**src/rtl/occ_storage_arbiter.sv**
```systemverilog
// Four-lane read-request responder: latches one-cycle strobes per lane, arbitrates them
// round-robin onto a single synchronous-read storage port and routes the data back.
module occ_storage_arbiter #(
    parameter int unsigned ADDR_W = 8,
    parameter int unsigned DATA_W = 32
) (
    input  logic              clk,
    input  logic              rst,
    input  logic              storage_ce_1,
    input  logic              storage_ce_2,
    input  logic              storage_ce_3,
    input  logic              storage_ce_4,
    input  logic [ADDR_W-1:0] storage_addr_1,
    input  logic [ADDR_W-1:0] storage_addr_2,
    input  logic [ADDR_W-1:0] storage_addr_3,
    input  logic [ADDR_W-1:0] storage_addr_4,
    output logic [DATA_W-1:0] data_to_alu_1,
    output logic [DATA_W-1:0] data_to_alu_2,
    output logic [DATA_W-1:0] data_to_alu_3,
    output logic [DATA_W-1:0] data_to_alu_4,
    output logic              done_1,
    output logic              done_2,
    output logic              done_3,
    output logic              done_4,
    output logic              mem_ce,
    output logic [ADDR_W-1:0] mem_addr,
    input  logic [DATA_W-1:0] mem_rdata
);

    logic [3:0]        ce;
    logic [ADDR_W-1:0] addr_in [4];

    logic [3:0]        pend_q;
    logic [ADDR_W-1:0] addr_q [4];
    logic [1:0]        last_q;
    logic              inflight_v_q;
    logic [3:0]        inflight_tag_q;
    logic [DATA_W-1:0] data_q [4];
    logic [3:0]        done_q;

    logic [3:0]        gnt;
    logic [1:0]        gnt_idx;
    logic [1:0]        search_idx;

    assign ce         = {storage_ce_4, storage_ce_3, storage_ce_2, storage_ce_1};
    assign addr_in[0] = storage_addr_1;
    assign addr_in[1] = storage_addr_2;
    assign addr_in[2] = storage_addr_3;
    assign addr_in[3] = storage_addr_4;

    // Search begins one past the last granted lane; i=4 wraps back onto the last lane itself.
    always_comb begin
        gnt        = '0;
        gnt_idx    = last_q;
        search_idx = last_q;
        for (int i = 1; i <= 4; i++) begin
            search_idx = last_q + 2'(i);
            if (pend_q[search_idx] && (gnt == 4'b0000)) begin
                gnt[search_idx] = 1'b1;
                gnt_idx         = search_idx;
            end
        end
    end

    assign mem_ce   = |pend_q;
    assign mem_addr = mem_ce ? addr_q[gnt_idx] : '0;

    always_ff @(posedge clk or posedge rst) begin
        if (rst) begin
            pend_q         <= '0;
            last_q         <= 2'd3;
            inflight_v_q   <= 1'b0;
            inflight_tag_q <= '0;
            done_q         <= '0;
            for (int i = 0; i < 4; i++) begin
                addr_q[i] <= '0;
                data_q[i] <= '0;
            end
        end else begin
            for (int i = 0; i < 4; i++) begin
                // A strobe on a busy, ungranted lane is a protocol violation and is dropped.
                if (ce[i] && (!pend_q[i] || gnt[i])) begin
                    pend_q[i] <= 1'b1;
                    addr_q[i] <= addr_in[i];
                end else if (gnt[i]) begin
                    pend_q[i] <= 1'b0;
                end
                if (inflight_v_q && inflight_tag_q[i]) begin
                    data_q[i] <= mem_rdata;
                end
            end
            if (|gnt) begin
                last_q <= gnt_idx;
            end
            inflight_v_q   <= |gnt;
            inflight_tag_q <= gnt;
            done_q         <= inflight_v_q ? inflight_tag_q : 4'b0000;
        end
    end

    assign data_to_alu_1 = data_q[0];
    assign data_to_alu_2 = data_q[1];
    assign data_to_alu_3 = data_q[2];
    assign data_to_alu_4 = data_q[3];
    assign done_1        = done_q[0];
    assign done_2        = done_q[1];
    assign done_3        = done_q[2];
    assign done_4        = done_q[3];

endmodule

```
**config.mk**
```make
export PLATFORM = ihp-sg13g2
export DESIGN_NAME = occ_storage_arbiter
export DESIGN_NICKNAME = d
export VERILOG_FILES = /design/src/rtl/occ_storage_arbiter.sv
export SDC_FILE = /design/constraint.sdc
export NUM_CORES = 1
export LEC_CHECK = 0
export BUFFER_PORTS_ARGS = -buffer_cell sg13g2_buf_2
export CORE_MARGIN = 24
export CORE_UTILIZATION = 25
export CTS_BUF_LIST = sg13g2_buf_4 sg13g2_buf_8
export CTS_CLUSTER_DIAMETER = 60
export DETAILED_ROUTE_END_ITERATION = 8
export HOLD_SLACK_MARGIN = 0.05
export PLACE_DENSITY = 0.44
export RECOVER_POWER = 50
export SLEW_MARGIN = 20
export SYNTH_ARGS = -nofsm -noshare
export SYNTH_HDL_FRONTEND = slang
export SYNTH_SLANG_ARGS = --single-unit
```
**constraint.sdc**
```tcl
create_clock -name clk -period 4 [get_ports clk]
set_clock_uncertainty 0.05 [all_clocks]
set_input_delay 0.8 -clock clk [delete_from_list [all_inputs] [get_ports clk]]
set_output_delay 0.8 -clock clk [all_outputs]
set_load 0.02 [all_outputs]
```
==> impl_metrics.tcl, run 1 <==
set metrics [dict create \
    seq_area_frac_synth 0.656 \
    crit_required_ns 3.15 \
    firstDrtPassIters 4 \
    drt-total-wl_um 31400 \
    numCtsBuffers 49 \
    antenna_cells 0 \
    setup_viol 0 \
    hp-class "register to register" \
    p_leak_nw 2290 \
    syn-num-nets 552 \
    core_um2 51000 \
    taps 0 \
    p_int_mw 5.69 \
    violations "fanout limit" \
    slew_headroom 0.777 \
    drt_iter0_markers 241 \
    place_congestion 0.584 \
    gr-usage-all-layers 0.0533 \
    dr.max_layer_used "Metal5" \
    io_buffers 210 \
    wl_metal4_um 118 \
    wire_per_inst_um 40.4 \
    comb_power_share 0.322 \
    crit_arrival_ns 1.75 \
    endpoint_kind "output pin" \
    p_clk_frac 0.184 \
    drive_gt1_frac 0.295 \
    drc 0 \
    cts_hold_buffers 0 \
    fin_crit_sh 0.650 \
    post-cts-setup-buffers 0 \
    cts_sinks 175 \
    path_max_fanout 8 \
    die_h_um 277 \
    grt_pass1_vias 5400 \
    p_per_area_nw_per_um2 493 \
    status "finished with violations" \
    nets 834 \
    via_count 4665 \
    cp-start-kind "register" \
    maxSlewViolCount 0 \
    avgSynthCellArea_um2 27.1 \
    holdWs_ns 0.263 \
    cts_tree "done" \
    die_w_um 277 \
    clkSlewWorstSetupHoldPaths_ns 0.03 \
    critPathKind "register to output pin" \
    cts_resized 0 \
    area_growth_pct 22.9 \
    clk_latency_ns 0.30 \
    vdd.ir_drop.worst_uv 3380 \
    die_area_um2 76500 \
    p_seq_frac 0.494 \
    grt_max_degree 17 \
    cts.htree.levels 5 \
    synth-main-ff-cell "dfrbpq_1" \
    clock_tree.root_cell "buf_8" \
    drt-metal2-wl_um 15000 \
    finalSetupTns_ns 0 \
    dp_hpwl_um 24500 \
    swShare 0.281 \
    io_pins 211 \
    route.metal3.wl_um 16300 \
    fanout_violations 1 \
    rsz0062_at_grt "false" \
    hold_viol_final 0 \
    period_needed_ns 2.60 \
    netlist_instances 482 \
    syn_area_um2 13100 \
    start_util 0.256 \
    fmax_mhz 385 \
    antenna_found_initial 0 \
    worst_pin_slew_ns 0.559 \
    yosys_warnings 1 \
    grt_pass1_wl_um 44800 \
    ant_nets 0 \
    rows 59 \
    grt_overflow 0 \
    p_sw_mw 2.22 \
    power_mw 7.91 \
    dp_slack_ns 1.73 \
    clock_path_buffers 3 \
    fin_ws_ns 1.40 \
    synth_cell_type_count 25 \
    drv_cap 0 \
    synth_seq_cells 175 \
    vias_per_cell 6.00 \
]
## final timing paths
| kind | depth (start not counted) | startpoint | slack [ns] | to |
|---|---|---|---|---|
| max in group asynchronous | 6 | rst | 2.14 | data_to_alu_2[10]$_DFFE_PP0P_ |
| max reg2reg | 5 | inflight_v_q$_DFF_PP0_ | 2.38 | data_to_alu_1[31]$_DFFE_PP0P_ |
| max | 7 | last_q[1]$_DFFE_PP1P_ | 1.40 | mem_addr[2] |
| min | 1 | data_to_alu_1[26]$_DFFE_PP0P_ | 0.26 | data_to_alu_1[26]$_DFFE_PP0P_ |
| min reg2reg | 1 | data_to_alu_1[26]$_DFFE_PP0P_ | 0.26 | data_to_alu_1[26]$_DFFE_PP0P_ |
| min in group asynchronous | 3 | rst | 0.95 | data_to_alu_2[8]$_DFFE_PP0P_ |
## flip-flops by register name, indices dropped and copies added, names as in the netlist
| signal | cells |
|---|---|
| inflight_tag_q | 4 |
| done_q | 4 |
| data_to_alu_2 | 32 |
| inflight_v_q | 1 |
| data_to_alu_3 | 32 |
| last_q | 2 |
| data_to_alu_1 | 32 |
| addr_q | 32 |
| data_to_alu_4 | 32 |
| pend_q | 4 |
## power by group through the flow
stage / Combinational (mW) / Sequential [mW] / Clock [mW]
4_1_cts: 2.64 / 3.92 / 1.50
2_1_floorplan: 1.43 / 4.18 / 0
3_3_place_gp: 2.63 / 3.93 / 0
3_5_place_dp: 2.64 / 3.93 / 0
5_1_grt: 2.77 / 3.98 / 1.58
6_report: 2.55 / 3.90 / 1.46
## per-stage QoR
| stage | cells | area, µm² | util |
|---|---|---|---|
| floorplan | 482 | 13100 | - |
| global placement | 713 | 14900 | 0.292 |
| detailed placement | 713 | 14900 | 0.292 |
| CTS | 777 | 16100 | 0.316 |
| global route | 777 | 16100 | 0.315 |
| finish | 777 | 16100 | 0.315 |
## cell usage in the layout, fill, tap and decap left out, types with 4 or more instances in the layout
cell type	synthesis	layout
buf_8	8	49
and2_1	4	4
nand2_1	10	11
nand2b_1	7	7
a21oi_1	12	12
buf_2	2	177
a21o_1	11	11
buf_1	17	87
o21ai_1	15	15
nor2b_1	4	4
nand3_1	9	9
dfrbpq_1	175	175
nor2_1	6	6
inv_1	12	27
mux2_1	168	168
## synth_stat cells, types with 2 or more instances
master    count  share of area
dfrbpq_1    175           0.66
mux2_1      168           0.23
buf_1        17         0.0094
o21ai_1      15          0.010
a21oi_1      12         0.0083
inv_1        12         0.0050
a21o_1       11          0.011
nand2_1      10         0.0056
nand3_1       9         0.0062
buf_8         8          0.014
nand2b_1      7         0.0049
nor2_1        6         0.0033
and2_1        4         0.0028
buf_4         4         0.0044
nor2b_1       4         0.0028
a221oi_1      3         0.0033
a22oi_1       3         0.0025
or2_1         3         0.0021
buf_16        2         0.0069
buf_2         2         0.0014
nand2_2       2         0.0017
nor3_1        2         0.0014
## layer usage
layer / up-vias / track usage
Metal1: 2415 / -
Metal2: 2225 / 0.114
Metal3: 23 / 0.100
Metal4: 2 / 0
Metal5: - / 0
## critical path: stages, from the launching register on
cell,delay [ns]
dfrbpq_1,0.21
buf_1,0.17
nand2b_1,0.13
nand2_1,0.07
a221oi_1,0.49
a21oi_1,0.14
a21o_1,0.14
buf_2,0.10
## cell families (layout without fill, tap and decap cells)
group,Yosys count,after routing,share of synthesized area
DFF,175,175,0.656
muxes,168,168,0.233
and+or+nand+nor,49,49,0.0325
AOI/OAI and AO/OA,45,45,0.0364
buffers and inverters,45,340,0.0417
## final cells by class
type	instances	area, µm²
clock inverter	15	81.6
fill	3297	34900
clock buffer	49	1160
timing repair buffer	264	2240
sequential	175	8570
multi-input combinational	262	3940
inverter	12	65.3
No activity file was read; power rests on OpenSTA's default activity.
==> run 2, diff against run 1 <==
--- a/config.mk
+++ b/config.mk
@@ -12,7 +12,7 @@
 export CTS_CLUSTER_DIAMETER = 60
 export DETAILED_ROUTE_END_ITERATION = 8
 export HOLD_SLACK_MARGIN = 0.05
-export PLACE_DENSITY = 0.44
+export PLACE_DENSITY = 0.42
 export RECOVER_POWER = 50
 export SLEW_MARGIN = 20
 export SYNTH_ARGS = -nofsm -noshare
==> constraint.sdc (replaced) <==
create_clock -name clk -period 2.6 [get_ports clk]
set_clock_uncertainty 0.05 [all_clocks]
set_input_delay 0.52 -clock clk [delete_from_list [all_inputs] [get_ports clk]]
set_output_delay 0.52 -clock clk [all_outputs]
set_load 0.02 [all_outputs]
==> run 2 against run 1 <==
  * Largest cell class unchanged
  * Global-route usage rose by 0.21 points
  * Via count rose by 1.4%
  * First-iteration DRC count decreased by 33%
  * Register-to-register slack got worse by 1.4 ns
  * Design area down 0.11%
  * Largest power group unchanged
  * Power up 53%
  * Setup slack worse by 1.1 ns
  * Clock-buffer cell count unchanged
  * The run still ends with fanout limit unresolved
  * Routed wire length grew 2.2%
  * Sequential power increased by 53%
==> impl_metrics.tcl, run 2 (synthesis results as in run 1) <==
set metrics [dict create \
    critPathKind "register to output pin" \
    area_growth_pct 22.8 \
    route.metal3.wl_um 16100 \
    place_congestion 0.594 \
    violations "fanout limit" \
    cts_hold_buffers 0 \
    cts_tree "done" \
    crit_arrival_ns 1.78 \
    cts_resized 0 \
    vias_per_cell 6.02 \
    cp-start-kind "register" \
    holdWs_ns 0.263 \
    dp_slack_ns 0.591 \
    hp-class "register to register" \
    drv_cap 0 \
    grt_max_degree 17 \
    start_util 0.256 \
    cts_sinks 175 \
    nets 842 \
    fin_crit_sh 0.903 \
    final_cells 785 \
    gr-usage-all-layers 0.0554 \
    period_needed_ns 2.35 \
    endpoint_kind "output pin" \
    finalInstanceArea_um2 16000 \
    cts.htree.levels 5 \
    setup_viol 0 \
    grt_pass1_vias 5395 \
    ant_nets 0 \
    drt-metal2-wl_um 15700 \
    post-cts-setup-buffers 0 \
    dp_hpwl_um 25200 \
    die_area_um2 76500 \
    drt-total-wl_um 32100 \
    io_buffers 210 \
    grt_overflow 0 \
    core_um2 51000 \
    seq_area_um2 8570 \
    numCtsBuffers 49 \
    fill_cells 3299 \
    fmax_mhz 426 \
    drt_iter0_markers 162 \
    postPlaceCellArea_um2 15000 \
    drive_gt1_frac 0.238 \
    clkSlewWorstSetupHoldPaths_ns 0.03 \
    die_h_um 277 \
    clock_path_buffers 3 \
    layout_common_cells "dfrbpq_1 (175), mux2_1 (168), buf_1 (137)" \
    wl_metal4_um 284 \
    antenna_found_initial 0 \
    via_count 4728 \
    vdd.ir_drop.worst_uv 10200 \
    fin_ws_ns 0.253 \
    p_leak_nw 2290 \
    io_pins 211 \
    worst_pin_slew_ns 0.550 \
    maxSlewViolCount 0 \
    multiInputGateArea_um2 3940 \
    firstDrtPassIters 4 \
    hold_viol_final 0 \
    dp.cells 721 \
    status "finished with violations" \
    crit_required_ns 2.03 \
    rows 59 \
    clk_latency_ns 0.30 \
    slew_headroom 0.781 \
    power_mw 12.1 \
    path_max_fanout 8 \
    fanout_violations 1 \
    finalSetupTns_ns 0 \
    utilization 0.315 \
    wire_per_inst_um 40.9 \
    rsz0062_at_grt "false" \
    p_per_area_nw_per_um2 755 \
    layout_commonest_cell "dfrbpq_1" \
    clock_tree.root_cell "buf_8" \
    drc 0 \
    antenna_cells 0 \
    die_w_um 277 \
    taps 0 \
    grt_pass1_wl_um 46500 \
]
==> run 2: cell types whose count changed in the layout (fill, tap and decap cells not counted), sizes merged <==
cell  delta
buf      +8
==> run 2: worst max-delay path, stage by stage, from the launching register on <==
cell and delay [ns]:
dfrbpq_1 0.20, buf_1 0.17, buf_1 0.19, nand2b_1 0.13
nor2_1 0.06, a221oi_1 0.36, a21oi_1 0.12, a21o_1 0.14
buf_2 0.10
==> run 2: where the power goes <==
| part | switching [mW] | internal (mW) |
|---|---|---|
| Sequential | 0.502 | 5.47 |
| Clock | 0.848 | 1.40 |
| Combinational | 2.07 | 1.82 |
| Total | 3.42 | 8.69 |
==> run 2: cell type report <==
class / count / share of cell area
clock buffers: 49 / 0.0721
clock inverters: 15 / 0.00509
inverters: 12 / 0.00407
multi-input cells: 262 / 0.246
flip-flops and latches: 175 / 0.535
repair buffers: 272 / 0.138
==> run 2: final timing paths <==
path | start | end | slack, ns | depth (start not counted)
min | data_to_alu_1[28]$_DFFE_PP0P_ | data_to_alu_1[28]$_DFFE_PP0P_ | 0.26 | 1
max | last_q[1]$_DFFE_PP1P_ | mem_addr[6] | 0.25 | 8
min in group asynchronous | rst | data_to_alu_3[1]$_DFFE_PP0P_ | 0.55 | 2
max in group asynchronous | rst | data_to_alu_2[11]$_DFFE_PP0P_ | 1.15 | 5
max reg2reg | last_q[0]$_DFFE_PP1P_ | addr_q[5]$_DFFE_PP0P_ | 1.02 | 6
min reg2reg | data_to_alu_1[28]$_DFFE_PP0P_ | data_to_alu_1[28]$_DFFE_PP0P_ | 0.26 | 1
==> run 2: layer usage <==
layer,GRT usage,vias to the layer above,share of wire
Metal5,0,-,0
Metal4,0,0,0.0088
Metal3,0.0997,42,0.50
Metal2,0.124,2255,0.49
Metal1,-,2431,-
==> run 3, diff against run 2 <==
==> config.mk (replaced) <==
export PLATFORM = ihp-sg13g2
export DESIGN_NAME = occ_storage_arbiter
export DESIGN_NICKNAME = d
export VERILOG_FILES = /design/src/rtl/occ_storage_arbiter.sv
export SDC_FILE = /design/constraint.sdc
export NUM_CORES = 1
export LEC_CHECK = 0
export CORE_MARGIN = 22
export CORE_UTILIZATION = 25
export CTS_BUF_LIST = sg13g2_buf_4 sg13g2_buf_8
export CTS_CLUSTER_DIAMETER = 60
export DETAILED_ROUTE_END_ITERATION = 8
export DONT_BUFFER_PORTS = 1
export HOLD_SLACK_MARGIN = 0.05
export PLACE_DENSITY = 0.37
export RECOVER_POWER = 50
export SLEW_MARGIN = 20
export SYNTH_ARGS = -nofsm -noshare
export SYNTH_HDL_FRONTEND = slang
export SYNTH_SLANG_ARGS = --single-unit
export TNS_END_PERCENT = 20
==> run 3 against run 2 <==
  * Die area decreased by 2.9%
  * The flow still finishes with violations (fanout limit)
  * Critical endpoint unchanged
  * Sequential share of layout area increased by 6.7 points
  * Hold slack improved by 0.0033 ns
  * Highest routed layer unchanged
==> impl_metrics.tcl, run 3 (synthesis results as in run 1) <==
set metrics [dict create \
    die_w_um 273 \
    hold_viol_final 0 \
    cts_hold_buffers 0 \
    cpPeakStageDelay_ns 0.37 \
    grt_pass1_vias 4442 \
    p_seq_frac 0.595 \
    gr-usage-all-layers 0.0522 \
    cp_top_family "compound AO/OA/AOI/OAI gates" \
    multiInputGateArea_um2 3950 \
    drc 0 \
    path_max_fanout 8 \
    setup_viol 0 \
    fill_cells 3347 \
    crit_top_cell "buf_1" \
    critPathKind "register to output pin" \
    start_util 0.252 \
    grt_most_used_layer "Metal2" \
    drt-metal2-wl_um 14400 \
    post-cts-setup-buffers 0 \
    path_buf_inv 2 \
    antenna_found_initial 1 \
    wl_metal4_um 162 \
    vias_per_cell 6.87 \
    io_buffers 0 \
    p_sw_mw 3.19 \
    cts_sinks 175 \
    worst_pin_slew_ns 0.562 \
    antenna_cells 0 \
    drt-total-wl_um 29500 \
    p_leak_nw 2450 \
    grt_util_metal4 0 \
    vdd.ir_drop.worst_uv 5830 \
    fmax_mhz 433 \
    crit_arrival_ns 1.74 \
    drive_gt1_frac 0.0962 \
    finalSetupTns_ns 0 \
    p_per_area_nw_per_um2 799 \
    seq_area_um2 8570 \
    crit_required_ns 2.03 \
    min_from "storage_ce_3" \
    area_growth_pct 9.11 \
    slew_headroom 0.776 \
    ant_nets 0 \
    clk_latency_ns 0.30 \
    firstDrtPassIters 4 \
    rows 60 \
    crit_path_top_delay_cell "a221oi_1" \
    dp.cells 508 \
    fin_crit_sh 0.887 \
    drv_cap 0 \
    r2r-start "last_q[1]$_DFFE_PP1P_" \
    drt_iter0_markers 149 \
    nets 629 \
    violations "fanout limit" \
    grt_overflow 0 \
    wire_per_inst_um 51.6 \
    swShare 0.280 \
    core_um2 51800 \
    cp-start-kind "register" \
    holdWs_ns 0.266 \
    cts_tree "done" \
    clock_path_buffers 3 \
    place_congestion 0.527 \
    io_pins 211 \
    postPlaceCellArea_um2 13000 \
    cts_resized 0 \
    p_clk_frac 0.197 \
    route.metal3.wl_um 14900 \
    maxSlewViolCount 0 \
    fanout_violations 1 \
    endpoint_kind "output pin" \
    final_cells 572 \
    rsz0062_at_grt "false" \
    grt_util_metal3 0.0927 \
    numCtsBuffers 49 \
    finalInstanceArea_um2 14300 \
    critPathLaunch "last_q[1]$_DFFE_PP1P_" \
    comb_power_share 0.209 \
    period_needed_ns 2.31 \
    status "finished with violations" \
    die_h_um 273 \
    p_int_mw 8.19 \
    grt_max_degree 17 \
    dp_hpwl_um 22900 \
    grt_pass1_wl_um 41100 \
    cts.htree.levels 5 \
    clkSlewWorstSetupHoldPaths_ns 0.03 \
    taps 0 \
    via_count 3929 \
    path_cells "buf_1, buf_1, nand2b_1, nor2_1, a221oi_1, a21oi_1, a21o_1" \
    hp-class "primary input to register" \
    clock_tree.root_cell "buf_8" \
    layout_common_cells "dfrbpq_1 (175), mux2_1 (168), buf_1 (57)" \
    layout_commonest_cell "dfrbpq_1" \
    use_metal2 0.118 \
    die_area_um2 74300 \
]
==> run 3: cell types whose count changed in the layout (fill, tap and decap cells not counted), sizes merged <==
cell  previous run  this run
buf            321       108
==> run 3: cell type report <==
cell class	count	share of cell area
clock buffer	49	0.0811
clock inverter	15	0.00573
inverter	12	0.00458
multi-input combinational	262	0.277
sequential	175	0.601
timing repair buffer	59	0.0303
==> run 3: stage by stage <==
step / setup WS (ns) / util / power, mW
5_1_grt: 0.157 / 0.275 / 12.0
3_3_place_gp: 0.697 / 0.251 / 9.29
2_1_floorplan: 0.309 / - / 8.63
4_1_cts: 0.285 / 0.275 / 11.6
6_report: 0.293 / 0.275 / 11.4
3_5_place_dp: 0.639 / 0.251 / 9.29
==> run 3: power groups by stage <==
stage / clock (mW) / sequential [mW] / combinational [mW]
after global placement: 0 / 6.88 / 2.41
final: 2.24 / 6.77 / 2.38
after global routing: 2.41 / 6.92 / 2.62
after detailed placement: 0 / 6.86 / 2.44
after floorplan: 0 / 6.43 / 2.20
after CTS: 2.30 / 6.84 / 2.43
==> run 3: layer usage <==
layer,share of wire,up-vias
Metal1,-,2000
Metal2,0.49,1907
Metal3,0.50,22
Metal4,0.0055,0
Metal5,0,-
==> run 3: worst paths after layout <==
check | end | slack, ns | depth (start not counted)
worst max-delay path | mem_addr[6] | 0.29 | 7
worst min-delay path | pend_q[2]$_DFFE_PP0P_ | 0.27 | 1
worst max register to register | addr_q[24]$_DFFE_PP0P_ | 1.02 | 7
worst min register to register | addr_q[30]$_DFFE_PP0P_ | 0.27 | 1
max in group asynchronous | data_to_alu_4[26]$_DFFE_PP0P_ | 1.19 | 4
min in group asynchronous | addr_q[9]$_DFFE_PP0P_ | 0.50 | 1
==> run 3: worst register-to-register path: stages (launching register included) <==
cell	delay, ns
dfrbpq_1	0.19
buf_1	0.14
buf_1	0.16
or2_1	0.14
a22oi_1	0.13
nand2b_1	0.12
nand2_1	0.32
mux2_1	0.22
